$ cat src/rtl/tnoc_flit_route_selector_pkg.sv
// Shared types for the flit route selector: NoC config, flit/header layout, route encoding.
// Latency: n/a (types and helpers only).
// Backpressure: n/a.
package tnoc_flit_route_selector_pkg;

  localparam int TNOC_ID_WIDTH   = 8;
  localparam int TNOC_DATA_WIDTH = 32;

  // NoC configuration; only the VC count matters to the route selector.
  typedef struct packed {
    int virtual_channels;
  } tnoc_config;

  localparam tnoc_config TNOC_DEFAULT_CONFIG = '{virtual_channels: 2};

  typedef struct packed {
    logic [TNOC_ID_WIDTH-1:0] destination_id;
    logic [TNOC_ID_WIDTH-1:0] source_id;
  } tnoc_header;

  typedef struct packed {
    logic                       head;
    logic                       tail;
    tnoc_header                 header;
    logic [TNOC_DATA_WIDTH-1:0] data;
  } tnoc_flit;

  // Two demux outputs: local ejection and forward.
  localparam int TNOC_ROUTE_ENTRIES = 2;
  typedef logic [TNOC_ROUTE_ENTRIES-1:0] tnoc_route_index;

  localparam logic ROUTE_LOCAL   = 1'b0;
  localparam logic ROUTE_FORWARD = 1'b1;

  // Binary route number to one-hot demux select.
  function automatic tnoc_route_index route_onehot(input logic route);
    tnoc_route_index sel;
    sel        = '0;
    sel[route] = 1'b1;
    return sel;
  endfunction

endpackage

$ cat src/rtl/tnoc_flit_if.sv
// Flit stream interface: per-VC valid/ready/vc_available plus one shared flit bus.
// Latency: n/a (wiring only).
// Backpressure: ready per VC from target; vc_available flows target -> initiator.
interface tnoc_flit_if
  import tnoc_flit_route_selector_pkg::*;
#(
  parameter int CHANNELS = 2
);
  logic [CHANNELS-1:0] valid;
  logic [CHANNELS-1:0] ready;
  logic [CHANNELS-1:0] vc_available;
  tnoc_flit            flit;

  modport initiator (output valid, input ready, output flit, input vc_available);
  modport target    (input valid, output ready, input flit, output vc_available);
endinterface

$ cat src/rtl/tnoc_flit_route_selector_route_table.sv
// Per-VC packet route memory: latches route on head, holds it through tail.
// Latency: lookup is combinational; update takes effect the cycle after acceptance.
// Backpressure: none; caller qualifies i_update with its own handshake.
module tnoc_route_table
  import tnoc_flit_route_selector_pkg::*;
#(
  parameter int CHANNELS = 2
)(
  input  logic                i_clk,
  input  logic                i_rst_n,
  input  logic                i_update,
  input  logic [CHANNELS-1:0] i_vc,
  input  logic                i_head,
  input  logic                i_tail,
  input  logic                i_head_route,
  output logic                o_route,
  output logic                o_miss
);

  logic [CHANNELS-1:0] r_open;
  logic [CHANNELS-1:0] r_route;
  logic                w_open;
  logic                w_route;

  // i_vc is one-hot, so an OR-reduce picks the addressed VC's entry.
  assign w_open  = |(r_open & i_vc);
  assign w_route = |(r_route & i_vc);

  // Route for the presented flit: heads decode fresh, bodies reuse the table,
  // orphan bodies fall back to local ejection and report a miss.
  always_comb begin
    o_route = ROUTE_LOCAL;
    o_miss  = 1'b0;
    if (i_head) begin
      o_route = i_head_route;
    end else if (w_open) begin
      o_route = w_route;
    end else begin
      o_miss = 1'b1;
    end
  end

  // Open on head (unless it is also the tail), close on tail; a head on an
  // already-open VC simply overwrites the stale route.
  always_ff @(posedge i_clk) begin
    if (!i_rst_n) begin
      r_open  <= '0;
      r_route <= '0;
    end else if (i_update) begin
      for (int c = 0; c < CHANNELS; c++) begin
        if (i_vc[c]) begin
          if (i_head) begin
            r_route[c] <= i_head_route;
          end
          if (i_head || i_tail) begin
            r_open[c] <= i_head && !i_tail;
          end
        end
      end
    end
  end

endmodule

$ cat src/rtl/tnoc_flit_route_selector.sv
// Registered slice in front of the flit demux that produces its one-hot select per packet.
// Latency: 1 cycle accept -> output valid; sustains 1 flit/cycle.
// Backpressure: ready on all VCs = slot empty or slot draining this cycle; vc_available passes through.
module tnoc_flit_route_selector
  import tnoc_flit_route_selector_pkg::*;
#(
  parameter tnoc_config               CONFIG   = TNOC_DEFAULT_CONFIG,
  parameter int                       CHANNELS = CONFIG.virtual_channels,
  parameter int                       ENTRIES  = 2,
  parameter logic [TNOC_ID_WIDTH-1:0] LOCAL_ID = '0
)(
  input  logic               i_clk,
  input  logic               i_rst_n,
  tnoc_flit_if.target        flit_in_if,
  tnoc_flit_if.initiator     flit_out_if,
  output logic [ENTRIES-1:0] o_select,
  output logic               o_route_error
);

  if (ENTRIES != TNOC_ROUTE_ENTRIES) begin : g_entries_check
    $fatal(1, "tnoc_flit_route_selector: ENTRIES must be 2");
  end

  logic [CHANNELS-1:0] r_valid;
  tnoc_flit            r_flit;
  tnoc_route_index     r_select;
  logic                r_route_error;

  logic w_drain;
  logic w_ready;
  logic w_accept;
  logic w_head_route;
  logic w_route;
  logic w_miss;

  // Slot empties when its occupied VC is accepted downstream, which frees
  // room for a new flit in the same cycle.
  assign w_drain  = |(r_valid & flit_out_if.ready);
  assign w_ready  = (r_valid == '0) || w_drain;
  assign w_accept = w_ready && (flit_in_if.valid != '0);

  assign w_head_route = (flit_in_if.flit.header.destination_id == LOCAL_ID) ? ROUTE_LOCAL
                                                                             : ROUTE_FORWARD;

  assign flit_in_if.ready        = {CHANNELS{w_ready}};
  assign flit_in_if.vc_available = flit_out_if.vc_available;

  assign flit_out_if.valid = r_valid;
  assign flit_out_if.flit  = r_flit;
  assign o_select          = r_select;
  assign o_route_error     = r_route_error;

  tnoc_route_table #(
    .CHANNELS (CHANNELS)
  ) u_route_table (
    .i_clk        (i_clk),
    .i_rst_n      (i_rst_n),
    .i_update     (w_accept),
    .i_vc         (flit_in_if.valid),
    .i_head       (flit_in_if.flit.head),
    .i_tail       (flit_in_if.flit.tail),
    .i_head_route (w_head_route),
    .o_route      (w_route),
    .o_miss       (w_miss)
  );

  // Slot control: load on accept, go empty on a drain with no refill.
  always_ff @(posedge i_clk) begin
    if (!i_rst_n) begin
      r_valid       <= '0;
      r_select      <= route_onehot(ROUTE_LOCAL);
      r_route_error <= 1'b0;
    end else begin
      r_route_error <= w_accept && w_miss;
      if (w_accept) begin
        r_valid  <= flit_in_if.valid;
        r_select <= route_onehot(w_route);
      end else if (w_drain) begin
        r_valid <= '0;
      end
    end
  end

  // Flit payload needs no reset; it is only observed while r_valid is set.
  always_ff @(posedge i_clk) begin
    if (w_accept) begin
      r_flit <= flit_in_if.flit;
    end
  end

  a_single_valid_vc: assert property (
    @(posedge i_clk) disable iff (!i_rst_n) $onehot0(flit_in_if.valid)
  );

  a_hold_while_stalled: assert property (
    @(posedge i_clk) disable iff (!i_rst_n)
    ((r_valid != '0) && !w_drain) |=> ($stable(r_flit) && $stable(r_select))
  );

endmodule

$ cat src/flat_wrapper.sv
// flat-port wrapper written by rule: the top's interface ports become plain ports
module tnoc_flit_route_selector_flat import tnoc_flit_route_selector_pkg::*;
#(
  parameter tnoc_config               CONFIG   = TNOC_DEFAULT_CONFIG,
  parameter int                       CHANNELS = CONFIG.virtual_channels,
  parameter int                       ENTRIES  = 2,
  parameter logic [TNOC_ID_WIDTH-1:0] LOCAL_ID = '0
)
  (i_clk, i_rst_n, o_select, o_route_error, flit_in_if_valid, flit_in_if_ready, flit_in_if_flit, flit_in_if_vc_available, flit_out_if_valid, flit_out_if_ready, flit_out_if_flit, flit_out_if_vc_available);
  tnoc_flit_if #(.CHANNELS(CHANNELS)) flit_in_if_i ();
  tnoc_flit_if #(.CHANNELS(CHANNELS)) flit_out_if_i ();
  input  logic i_clk;
  input  logic i_rst_n;
  output logic [ENTRIES-1:0] o_select;
  output logic o_route_error;
  input wire logic [$bits(flit_in_if_i.valid)-1:0] flit_in_if_valid;
  output wire logic [$bits(flit_in_if_i.ready)-1:0] flit_in_if_ready;
  input wire logic [$bits(flit_in_if_i.flit)-1:0] flit_in_if_flit;
  output wire logic [$bits(flit_in_if_i.vc_available)-1:0] flit_in_if_vc_available;
  output wire logic [$bits(flit_out_if_i.valid)-1:0] flit_out_if_valid;
  input wire logic [$bits(flit_out_if_i.ready)-1:0] flit_out_if_ready;
  output wire logic [$bits(flit_out_if_i.flit)-1:0] flit_out_if_flit;
  input wire logic [$bits(flit_out_if_i.vc_available)-1:0] flit_out_if_vc_available;
  assign flit_in_if_i.valid = flit_in_if_valid;
  assign flit_in_if_ready = flit_in_if_i.ready;
  assign flit_in_if_i.flit = flit_in_if_flit;
  assign flit_in_if_vc_available = flit_in_if_i.vc_available;
  assign flit_out_if_valid = flit_out_if_i.valid;
  assign flit_out_if_i.ready = flit_out_if_ready;
  assign flit_out_if_flit = flit_out_if_i.flit;
  assign flit_out_if_i.vc_available = flit_out_if_vc_available;
  tnoc_flit_route_selector #(.CONFIG(CONFIG), .CHANNELS(CHANNELS), .ENTRIES(ENTRIES), .LOCAL_ID(LOCAL_ID)) u_core (.i_clk(i_clk), .i_rst_n(i_rst_n), .flit_in_if(flit_in_if_i), .flit_out_if(flit_out_if_i), .o_select(o_select), .o_route_error(o_route_error));
endmodule
$ cat config.mk
export PLATFORM = asap7
export DESIGN_NAME = tnoc_flit_route_selector_flat
export DESIGN_NICKNAME = d
export VERILOG_FILES = /design/src/rtl/tnoc_flit_route_selector_pkg.sv /design/src/rtl/tnoc_flit_if.sv /design/src/rtl/tnoc_flit_route_selector_route_table.sv /design/src/rtl/tnoc_flit_route_selector.sv /design/src/flat_wrapper.sv
export SDC_FILE = /design/constraint.sdc
export NUM_CORES = 1
export LEC_CHECK = 0
export BUFFER_PORTS_ARGS = -buffer_cell BUFx2_ASAP7_75t_R
export CAP_MARGIN = 20
export CORE_UTILIZATION = 49
export CORNER = WC
export CTS_CLUSTER_DIAMETER = 15
export DETAILED_ROUTE_END_ITERATION = 8
export PLACE_DENSITY = 0.93
export SLEW_MARGIN = 20
export SYNTH_ARGS = -nofsm -noshare
export SYNTH_HDL_FRONTEND = slang
export SYNTH_SLANG_ARGS = --single-unit
$ cat constraint.sdc
# times in ps, capacitances in fF
create_clock -name i_clk -period 390 [get_ports i_clk]
set_clock_uncertainty 10 [all_clocks]
set_input_delay 19.5 -clock i_clk [delete_from_list [all_inputs] [get_ports i_clk]]
set_output_delay 19.5 -clock i_clk [all_outputs]
set_load 1 [all_outputs]
# After elaboration in Yosys (flattened, before gate mapping)
# Cells that the tools add are included.
dict set report classes {
  order_cmp 2
  n_mux 9
  bitwise_logic 3
  n_reduce_logical 18
}
# op n
set ops {}
lappend ops {{AND reduction 3 bit} 4}
lappend ops {{logical NOT 8 bit} 1}
lappend ops {{bitwise AND 2 bit} 3}
lappend ops {{two-way mux 1 bit} 6}
lappend ops {{OR reduction 2 bit} 3}
lappend ops {{logical AND 1 bit} 4}
lappend ops {{two-way mux 2 bit} 2}
lappend ops {{nonzero test 2 bit} 2}
lappend ops {{logical NOT 2 bit} 1}
lappend ops {{logical OR 1 bit} 2}
lappend ops {{less-than comparator 1 x 2 -> 1 bit (second input constant)} 1}
lappend ops {{demux 1 bit (select 1 bit)} 1}
lappend ops {{greater-or-equal comparator 1 bit (second input constant)} 1}
lappend ops {{logical NOT 1 bit} 1}
dict set report word_totals {
  reg_bits 59
  inputBits 58
  output_inout_bits 59
  wordCells 44
}

# Depth between registers and ports, before layout
# Gate-level depths: netlist (run 1).
dict set report logic_depth {
  depth_word 8
  depth_mapped 6
  depth_no_buf 5
}

# Cells and area by module
# A second synthesis (run 1) with hierarchy kept.
dict set report hier_totals {
  hier_cells 291
  area_unflattened_um2 36.435
}
# module instances cells_per_inst area_per_inst_um2 seq_area_each_um2
set modules_own_cells {}
lappend modules_own_cells {tnoc_flit_route_selector 1 260 32.892 16.038}
lappend modules_own_cells {tnoc_route_table 1 31 3.543 1.166}

# Worst setup path before layout (run 1)
# No wires, ideal clock.
dict set report synth_timing {
  kind {flip-flop to flip-flop}
  start {register u_core.r_valid[1] (netlist: u_core.flit_out_if.valid[1])}
  end {register u_core.r_select[1] (netlist: u_core.o_select[1])}
  setup_ps 28.3
  arrival_time_ps 324.6
  required_time_ps 351.7
  slack_ps 27.1
  path_stages_with_launch 7
  path_buffers 1
  synth_period_minus_slack_ps 362.9
  path_cell_list {DFFHQNx1 -> OR2x2 -> OA21x2 -> OAI22x1 -> BUFx6f -> AND2x4 -> OA21x2}
}
dict set report synth_via {
  elab_chain_cells 4
  elab_cells_between_ends 5
  cone_classes {bitwise: 1; reduce/logical: 4}
}
# element line_no
set synth_lines {}
lappend synth_lines {{start: declaration} tnoc_flit_route_selector.sv:24} ;# logic [CHANNELS-1:0] r_valid;
lappend synth_lines {{start signal: assignment} tnoc_flit_route_selector.sv:76} ;# r_valid <= flit_in_if.valid;
lappend synth_lines {{bitwise AND 2 bit} tnoc_flit_route_selector.sv:38} ;# assign w_drain = |(r_valid & flit_out_if.ready);
lappend synth_lines {{OR reduction 2 bit} tnoc_flit_route_selector.sv:38}
lappend synth_lines {{logical OR 1 bit *} tnoc_flit_route_selector.sv:39} ;# assign w_ready = (r_valid == '0) || w_drain;
lappend synth_lines {{logical AND 1 bit *} tnoc_flit_route_selector.sv:40} ;# assign w_accept = w_ready && (flit_in_if.valid != '0);
lappend synth_lines {{end signal: assignment} tnoc_flit_route_selector.sv:71} ;# r_select <= route_onehot(ROUTE_LOCAL);
lappend synth_lines {{end signal: assignment} tnoc_flit_route_selector.sv:77} ;# r_select <= route_onehot(w_route);
lappend synth_lines {{end: declaration} tnoc_flit_route_selector.sv:26} ;# tnoc_route_index r_select;
# Mark *: on every way between the ends. The rest lies on a longest branch, timed or not.
# A chain may end at the register's enable or synchronous reset.

# Final worst setup path (run 1)
dict set report layout_timing {
  start {register u_core.r_valid[1] (netlist: u_core.flit_out_if.valid[1])}
  end {register u_core.r_flit (netlist bit u_core.flit_out_if.flit[32])}
}
dict set report layout_via {
  elab_chain_cells 4
  elab_cells_between_ends 5
  cone_classes {bitwise: 1; reduce/logical: 4}
}
# element line_no
set layout_lines {}
lappend layout_lines {{bitwise AND 2 bit} tnoc_flit_route_selector.sv:38}
lappend layout_lines {{OR reduction 2 bit} tnoc_flit_route_selector.sv:38}
lappend layout_lines {{logical OR 1 bit *} tnoc_flit_route_selector.sv:39}
lappend layout_lines {{logical AND 1 bit *} tnoc_flit_route_selector.sv:40}
lappend layout_lines {{end signal: assignment} tnoc_flit_route_selector.sv:87} ;# r_flit <= flit_in_if.flit;
lappend layout_lines {{end: declaration} tnoc_flit_route_selector.sv:25} ;# tnoc_flit r_flit;
# Marks and branches as above.

==> results of run 1 <==
layer usage:
metal  vias to the layer above  GRT usage [%]  part of all wire (%)
M1                        1381              -                     -
M2                        1711           17.8                    30
M3                         233           22.3                    53
M4                         112           3.38                   7.6
M5                           0           6.00                   8.9
M6                           0              0                     0
M7                           -              0                     0
area by class of cell:
type	count	area, um^2	share of cell area (%)
clock inverter	2	0.146	0.254
inverter	62	2.74	4.77
tap	62	1.81	3.15
clock buffer	13	1.62	2.82
sequential	59	17.2	29.9
timing repair buffer	279	20.5	35.7
multi-input combinational	136	13.5	23.4
kinds of logic (layout without fill, tap and decap cells):
family / Yosys count / after routing
AO/OA/AOI/OAI: 68 / 68
AND/OR/NAND/NOR: 68 / 68
buffers and inverters: 83 / 356
flip-flops: 59 / 59
power groups by stage:
stage	Combinational [uW]	Sequential [uW]	Clock (uW)
6_report	130	176	112
3_3_place_gp	102	181	0
5_1_grt	137	177	117
4_1_cts	118	175	111
3_5_place_dp	103	181	0
2_1_floorplan	71.9	180	0
flip-flops by register name, indices dropped and copies added (netlist names):
| register | cells |
|---|---|
| u_core.flit_out_if.flit | 50 |
| u_core.flit_out_if.valid | 2 |
| u_core.u_route_table.r_open | 2 |
| u_core.o_route_error | 1 |
| u_core.u_route_table.r_route | 2 |
| u_core.o_select | 2 |
worst max-delay path, cell delays in order (launching register included):
cell and delay, ps:
DFFHQNx1 94, OR2x2 43, OA21x2 35, OAI22x1 32, BUFx6f 48, AND2x2 42, AO21x2 23, BUFx2 26
per-stage QoR:
step / setup WS [ps] / power [uW] / utilization (%) / cells
floorplan: 27.1 / 252 / - / 278
global placement: 28.0 / 282 / 62.1 / 435
detailed placement: 23.0 / 284 / 62.1 / 435
CTS: 6.28 / 405 / 75.0 / 551
global route: -6.80 / 430 / 81.5 / 613
finish: 6.76 / 418 / 81.5 / 613
synthesized netlist by cell type (3+ instances only):
library cell	instances
INVx1	60
BUFx6f	5
OA21x2	3
AO21x2	47
DFFHQNx1	59
OA211x2	8
BUFx2	14
AND2x2	51
AO21x1	4
NAND2x1	6
worst max path at each step:
stage | from | to | slack (ps)
after floorplan | u_core.flit_out_if.valid[1] | u_core.o_select[1] | 27
final | u_core.flit_out_if.valid[1] | u_core.flit_out_if.flit[32] | 7
after global routing | u_core.flit_out_if.valid[1] | u_core.flit_out_if.flit[16] | -7
after CTS | u_core.flit_out_if.valid[1] | flit_in_if_ready[0] | 6
after detailed placement | u_core.flit_out_if.valid[1] | u_core.flit_out_if.flit[21] | 23
after global placement | u_core.flit_out_if.valid[1] | u_core.flit_out_if.flit[25] | 28
timing repair:
item,in CTS,in global routing
setup buffers,0,1
hold endpoints to repair,59,52
setup endpoints to repair,0,13
hold buffers,101,61
resized for setup,0,1
==> run_results.csv, run 1 <==
group,metric,value,unit
run_status,status,"finished clean",
layout,final_common_cell,"BUFx2",
min_path,hold_start,"flit_in_if_flit[49]",
route,drt_iter0_markers,82,
timing,slew_headroom,68.4,%
min_path,min-delay-path-class,"input port to register",
clock_tree,cts_tree,"built",
timing,finalSetupViolCount,0,
power,p_leak,0.711,uW
timing,whs,9.32,ps
logic_synthesis,synthFlopType,"DFFHQNx1",
global_route,grt_overflow,0,
logic_synthesis,async_flop_share,0,%
timing,fin_crit,383,ps
power,p_clk_share,26.8,%
logic_synthesis,synthTopCellsByArea,"DFFHQNx1, AO21x2, AND2x2",
critical_path,crit_required,453,ps
logic_synthesis,synth_seq_cells,59,
global_route,grt_pass1_wl,1410,um
route,drtPass1Iterations,4,
floorplanning,die_h,10.5,um
route,route.detailed.drc,0,
timing,final.setup.tns,0,ps
power,switching_share,26.5,%
floorplanning,fp.dieArea,110,um^2
route,vias_per_cell,5.61,
floorplanning,ios,117,
min_path,min_path_cells,5,
power,ir_worst_vdd,2650,uV
clock_tree,cts_buffers,9,
critical_path,endpoint_kind,"register",
route,antenna_left,0,
logic_synthesis,yosysSeqAreaShare,48.7,%
power,seqPwrFrac,42.1,%
power,power_density,7280,nW/um^2
clock_tree,clk_transition_reported_paths,50,ps
timing,hold_viol,0,
logic_synthesis,syn_area_per_cell,0.127,um^2
route,wl_m4,78,um
route,finalWirelength,1030,um
timing,post-route-period-util,98.3,%
logic_synthesis,synth.largest_area_cell,"DFFHQNx1",
logic_synthesis,synth_fa_ha_area_share,0,%
floorplanning,start_util,50.1,%
layout,diodes,0,
route,wl_per_cell,1.68,um
critical_path,r2r_start,"u_core.flit_out_if.valid[1]",
clock_tree,clock_latency,94,ps
clock_tree,clock_sinks,59,
logic_synthesis,synth_area,35.3,um^2
clock_tree,htree_num_levels,3,
layout,area_growth,62.7,%
clock_tree,clockRootBuffer,"BUFx2",
floorplanning,core_area,70.5,um^2
critical_path,critPathMaxFanout,27,
timing,worst_pin_slew,101,ps
layout,final_cell_mix,"BUFx2, INVx1, DFFHQNx1, AND2x2, AO21x2",
logic_synthesis,yosys.area_share.simple,17.4,%
logic_synthesis,yosys.area.top_type_share,48.7,%
critical_path,path_class,"register to register",
job,timing.max_cap.violations,0,
critical_path,ff2ff_path_depth,7,
route,m2Wirelength,310,um
placement,place.gp.congestion,0.534,
timing,grt_setup_unrepaired,"true",
critical_path,rrSetupSlack,7,ps
power,comb_power_share,31.2,%
global_route,grt_pass1_vias,3259,
power,intPower,307,uW
placement,dpl.hpwl,546,um
floorplanning,fp-row-count,31,
logic_synthesis,synth_compound_area_share,20.6,%
route,wl_m3,547,um
power,p_switching,111,uW
layout,postLayoutCellArea,57.5,um^2
layout,fillers,266,
timing,fmaxAchievable,2.61,GHz
critical_path,rr_endpoint,"u_core.flit_out_if.flit[32]",
logic_synthesis,yosysWarnings,1,
clock_tree,max-clock-path-buffers,2,
floorplanning,die_w,10.5,um
logic_synthesis,synth_cell_types,24,
logic_synthesis,synth_xor_area_share,0,%
timing,slew_viol_final,0,
global_route,grt_usage,10.1,%
logic_synthesis,synth_comb_area_leader,"compound AO/OA/AOI/OAI gates",
logic_synthesis,synthesis.instances,278,
global_route,grt_max_degree,28,
placement,dpl_cell_area,43.8,um^2
placement,io_buffers,112,
min_path,hold_path_end,"u_core.o_route_error",
route,vias,3437,
critical_path,cp.arrival,446,ps
logic_synthesis,syn_nets,336,
critical_path,start_kind,"register",
layout,drive_gt1_share,74.6,%
layout,fin_nets,605,
No activity file was read; power rests on OpenSTA's default activity.
==> run 2, diff against run 1 <==
- CORE_UTILIZATION: 49 -> 40
- PLACE_DENSITY: 0.93 -> 0.71
==> run 2 against run 1 <==
Effect of this change: register-to-register slack barely moved; clock power barely moved; fmax fell by 0.18%; clock-buffer cell count rose by 1; sequential share of layout area fell by 0.26 points; hold slack got worse by 4.4 ps; first-iteration DRC count fell by 4.9%; critical endpoint is now u_core.flit_out_if.flit[14]; sequential cell count did not move.
==> run_results.csv, run 2 (synthesized netlist as in run 1, its figures left out) <==
group,metric,value,unit
run_status,status,"finished clean",
timing,whs,4.93,ps
min_path,min_path_cells,4,
power,ir_worst_vdd,2720,uV
floorplanning,die_h,11.4,um
floorplanning,fp-row-count,34,
clock_tree,cts_buffers,9,
timing,hold_viol,0,
critical_path,endpoint_kind,"register",
min_path,hold_start,"flit_in_if_flit[25]",
critical_path,critPathMaxFanout,30,
critical_path,rr_endpoint,"u_core.flit_out_if.flit[14]",
floorplanning,start_util,41.2,%
clock_tree,max-clock-path-buffers,2,
placement,io_buffers,112,
layout,drive_gt1_share,74.5,%
clock_tree,clockRootBuffer,"BUFx2",
placement,dpl.hpwl,545,um
route,finalWirelength,876,um
critical_path,cp.arrival,448,ps
layout,final_cell_mix,"BUFx2, INVx1, DFFHQNx1, AND2x2, AO21x2",
global_route,grt_pass1_wl,1290,um
layout,diodes,0,
critical_path,start_kind,"register",
route,drtPass1Iterations,3,
clock_tree,clock_sinks,59,
power,p_leak,0.723,uW
job,timing.max_cap.violations,0,
global_route,grt_overflow,0,
min_path,hold_path_end,"u_core.flit_out_if.flit[25]",
timing,slew_headroom,80.0,%
floorplanning,ios,117,
route,wl_per_cell,1.42,um
layout,finalNonFillerCells,618,
critical_path,r2r_start,"u_core.flit_out_if.valid[1]",
clock_tree,cts_tree,"built",
floorplanning,die_w,11.4,um
layout,final_common_cell,"BUFx2",
critical_path,path_class,"register to register",
timing,grt_setup_unrepaired,"true",
route,route.detailed.drc,0,
layout,area_growth,64.1,%
layout,largest_reg_flops,50,
timing,worst_pin_slew,64.0,ps
placement,dp.cells,441,
timing,setup_ws,6.06,ps
timing,finalSetupViolCount,0,
floorplanning,core_area,85.8,um^2
critical_path,worstSetupStartpoint,"u_core.flit_out_if.valid[1]",
critical_path,ff2ff_path_depth,7,
clock_tree,clock_latency,91,ps
timing,final.setup.tns,0,ps
global_route,grt_max_degree,31,
floorplanning,fp.dieArea,130,um^2
placement,place.gp.congestion,0.523,
min_path,min-delay-path-class,"input port to register",
timing,post-route-period-util,98.4,%
timing,slew_viol_final,0,
route,antenna_left,0,
critical_path,crit_required,454,ps
power,power_density,7270,nW/um^2
layout,fin_nets,603,
clock_tree,htree_num_levels,3,
timing,fin_crit,384,ps
placement,dp_slack,33.8,ps
route,vias,3237,
critical_path,rrSetupSlack,6,ps
route,vias_per_cell,5.24,
global_route,grt_usage,7.86,%
timing,fmaxAchievable,2.60,GHz
clock_tree,clk_transition_reported_paths,45,ps
global_route,grt_pass1_vias,3089,
route,drt_iter0_markers,78,
==> run 2: cell count changes in the layout (fill, tap and decap cells not counted) <==
| cell | previous run | this run |
|---|---|---|
| AND2x4 | 2 | 5 |
| BUFx6f | 1 | 2 |
| BUFx12f | 0 | 1 |
| BUFx4f | 1 | 2 |
| BUFx5 | 1 | 0 |
| BUFx2 | 284 | 283 |
| AND2x2 | 51 | 48 |
| BUFx3 | 2 | 0 |
==> run 2: cell type report <==
type / instances / area, um^2
fillers: 424 / 27.8
repair buffers: 277 / 20.7
flip-flops and latches: 59 / 17.2
multi-input cells: 136 / 13.6
inverters: 62 / 2.74
well taps: 68 / 1.98
clock buffers: 14 / 1.60
clock inverters: 2 / 0.146
==> run 2: how the worst max path moves through the flow <==
stage                             endpoint  slack (ps)  depth (start not counted)
4_1_cts        u_core.flit_out_if.flit[36]           7                          7
3_3_place_gp            u_core.o_select[1]          37                          5
5_1_grt        u_core.flit_out_if.flit[17]          -9                          7
6_report       u_core.flit_out_if.flit[14]           6                          7
3_5_place_dp            u_core.o_select[1]          34                          5
2_1_floorplan           u_core.o_select[1]          27                          6
==> run 2: where the power goes <==
part	total (uW)	leakage [uW]	switching, uW	internal [uW]
registers	175	0.179	5.91	169
clock network	109	0.0295	51.7	57.4
logic	137	0.515	52.3	84.2
==> run 2: repair_timing <==
action / 4_1_cts / 5_1_grt
gates resized for setup: 0 / 7
endpoints found under the hold margin: 59 / 26
hold buffers: 103 / 57
endpoints found under the setup margin: 0 / 29
setup buffers: 0 / 1
==> run 2: critical path: stages (launching register included) <==
cell and delay (ps):
DFFHQNx1 96, OR2x2 44, OA21x2 36, OAI22x1 37, BUFx10 53, AND2x2 38, AO21x2 22, BUFx2 24
==> run 2: per-layer routing <==
layer,track usage (%),up-vias,share of wire (%),routed length (um)
M1,-,1378,-,-
M2,14.3,1607,31,274
M3,17.0,163,54,469
M4,3.35,89,7.9,69
M5,3.58,0,7.1,62
M6,0,0,0,0
M7,0,-,0,0
==> run 2: metrics by stage <==
stage / util (%) / power (uW) / area, um^2
2_1_floorplan: - / 252 / 35.3
3_3_place_gp: 51.4 / 284 / 44.0
3_5_place_dp: 51.4 / 285 / 44.0
4_1_cts: 62.2 / 411 / 53.3
5_1_grt: 67.6 / 436 / 58.0
6_report: 67.6 / 421 / 58.0
==> run 3, diff against run 2 <==
- CORE_UTILIZATION: 40 -> 49
- PLACE_DENSITY: 0.71 -> 0.83
==> run 3 against run 2 <==
Effect of this change: hold slack better by 7.0 ps; critical path type unchanged; critical endpoint is now u_core.flit_out_if.flit[40]; non-clock buffer count up 1; die area down 15%; final cell count down 0.81%; clock-buffer cell count down 1; register-to-register slack about the same; worst setup slack worse by 0.33 ps.
==> run_results.csv, run 3 (synthesized netlist as in run 1, its figures left out) <==
group,metric,value,unit
timing,final.setup.tns,0,ps
layout,drive_gt1_share,74.6,%
layout,fillers,300,
floorplanning,die_w,10.5,um
critical_path,ff2ff_path_depth,7,
layout,area_growth,61.9,%
critical_path,start_kind,"register",
critical_path,rrSetupSlack,6,ps
floorplanning,ios,117,
clock_tree,htree_num_levels,3,
route,vias_per_cell,5.55,
critical_path,crit_path_cell_trace,"OR2x2, OA21x2, OAI22x1, BUFx5, AND2x2, AO21x2, BUFx2",
power,p_leak,0.705,uW
critical_path,crit_required,454,ps
power,power_density,7040,nW/um^2
timing,grt_setup_unrepaired,"true",
power,ir_worst_vdd,2000,uV
route,drt_iter0_markers,39,
run_status,status,"finished clean",
layout,fin_nets,604,
route,finalWirelength,1000,um
layout,final_common_cell,"BUFx2",
clock_tree,clk_transition_reported_paths,47,ps
critical_path,rr_endpoint,"u_core.flit_out_if.flit[40]",
clock_tree,cts_buffers,9,
timing,fin_crit,384,ps
route,wl_m3,570,um
layout,final_cell_mix,"BUFx2, INVx1, DFFHQNx1, AND2x2, AO21x2",
critical_path,path_class,"register to register",
route,drtPass1Iterations,3,
global_route,grt_pass1_vias,3222,
global_route,grt_usage,9.91,%
clock_tree,cts_tree,"built",
route,wl_per_cell,1.64,um
timing,slew_headroom,75.6,%
min_path,min_path_cells,5,
floorplanning,die_h,10.5,um
timing,whs,11.9,ps
layout,diodes,0,
critical_path,endpoint_kind,"register",
timing,finalSetupViolCount,0,
global_route,grt_overflow,0,
min_path,min-delay-path-class,"input port to register",
route,m2Wirelength,299,um
critical_path,critPathMaxStageDelay,96,ps
route,route.detailed.drc,0,
critical_path,crit_buf_inv,2,
job,timing.max_cap.violations,0,
placement,io_buffers,112,
floorplanning,core_area,70.5,um^2
clock_tree,clockRootBuffer,"BUFx2",
layout,finalNonFillerCells,613,
floorplanning,fp-row-count,31,
timing,slew_viol_final,0,
placement,dpl.hpwl,543,um
route,vias,3401,
critical_path,r2r_start,"u_core.flit_out_if.valid[1]",
min_path,hold_start,"flit_in_if_flit[49]",
clock_tree,clock_latency,91,ps
critical_path,critPathMaxFanout,19,
floorplanning,start_util,50.1,%
timing,worst_pin_slew,78.2,ps
placement,dpl_cell_area,43.9,um^2
min_path,hold_path_end,"u_core.o_route_error",
placement,place.gp.congestion,0.525,
clock_tree,clock_sinks,59,
timing,hold_viol,0,
critical_path,cp.arrival,448,ps
critical_path,critical-path-top-delay-family,"flip-flops",
clock_tree,max-clock-path-buffers,2,
route,wl_m4,64,um
timing,fmaxAchievable,2.60,GHz
layout,largest_reg_flops,50,
floorplanning,fp.dieArea,110,um^2
critical_path,cp_slowest_cell,"DFFHQNx1",
placement,dp.cells,436,
timing,post-route-period-util,98.5,%
layout,finish.utilization,81.1,%
global_route,grt_pass1_wl,1390,um
global_route,grt_max_degree,35,
route,antenna_left,0,
layout,postLayoutCellArea,57.2,um^2
## run 3: worst min-delay path, delay by kind of cell
kind / cells / cell delay (ps)
and+or+nand+nor: 1 / 25
AOI/OAI and AO/OA: 1 / 35
buffers and inverters: 3 / 62
## run 3: worst max path at each step
stage                     slack (ps)  cells past startpoint                          end                        start
after floorplan                   27                      6           u_core.o_select[1]  u_core.flit_out_if.valid[1]
after global placement            32                      6  u_core.flit_out_if.flit[21]  u_core.flit_out_if.valid[1]
after detailed placement          27                      6  u_core.flit_out_if.flit[37]  u_core.flit_out_if.valid[1]
after CTS                          9                      7  u_core.flit_out_if.flit[32]  u_core.flit_out_if.valid[1]
after global routing              -1                      7  u_core.flit_out_if.flit[40]  u_core.flit_out_if.valid[1]
final                              6                      7  u_core.flit_out_if.flit[40]  u_core.flit_out_if.valid[1]
## run 3: where the power goes
part | total (uW) | switching [uW] | internal [uW]
Combinational | 132 | 53.0 | 78.4
Sequential | 176 | 6.31 | 169
Clock | 95.0 | 52.0 | 42.9
## run 3: cell type report
| type | count | area, um^2 | area share [%] |
|---|---|---|---|
| multi-input combinational | 136 | 13.5 | 23.5 |
| timing repair buffer | 278 | 20.5 | 35.8 |
| inverter | 62 | 2.74 | 4.79 |
| tap | 62 | 1.81 | 3.16 |
| sequential | 59 | 17.2 | 30.1 |
| clock inverter | 3 | 0.219 | 0.382 |
| clock buffer | 13 | 1.25 | 2.19 |
## run 3: through the flow
stage,power (uW),setup slack [ps]
global placement,283,31.6
global route,414,-1.42
finish,403,5.73
floorplan,252,27.1
CTS,390,8.51
detailed placement,285,26.6
## run 3: layer usage
| metal | share of wire, % | track usage, % |
|---|---|---|
| M2 | 30 | 17.4 |
| M3 | 57 | 22.3 |
| M4 | 6.4 | 3.09 |
| M5 | 6.9 | 5.32 |
| M6 | 0 | 0 |
| M7 | 0 | 0 |
## run 3: what timing repair did
| action | 4_1_cts | 5_1_grt |
|---|---|---|
| hold buffers | 102 | 59 |
| setup endpoints to repair | 0 | 13 |
| setup buffers | 0 | 0 |
| endpoints found under the hold margin | 59 | 47 |
| resized for setup | 0 | 3 |
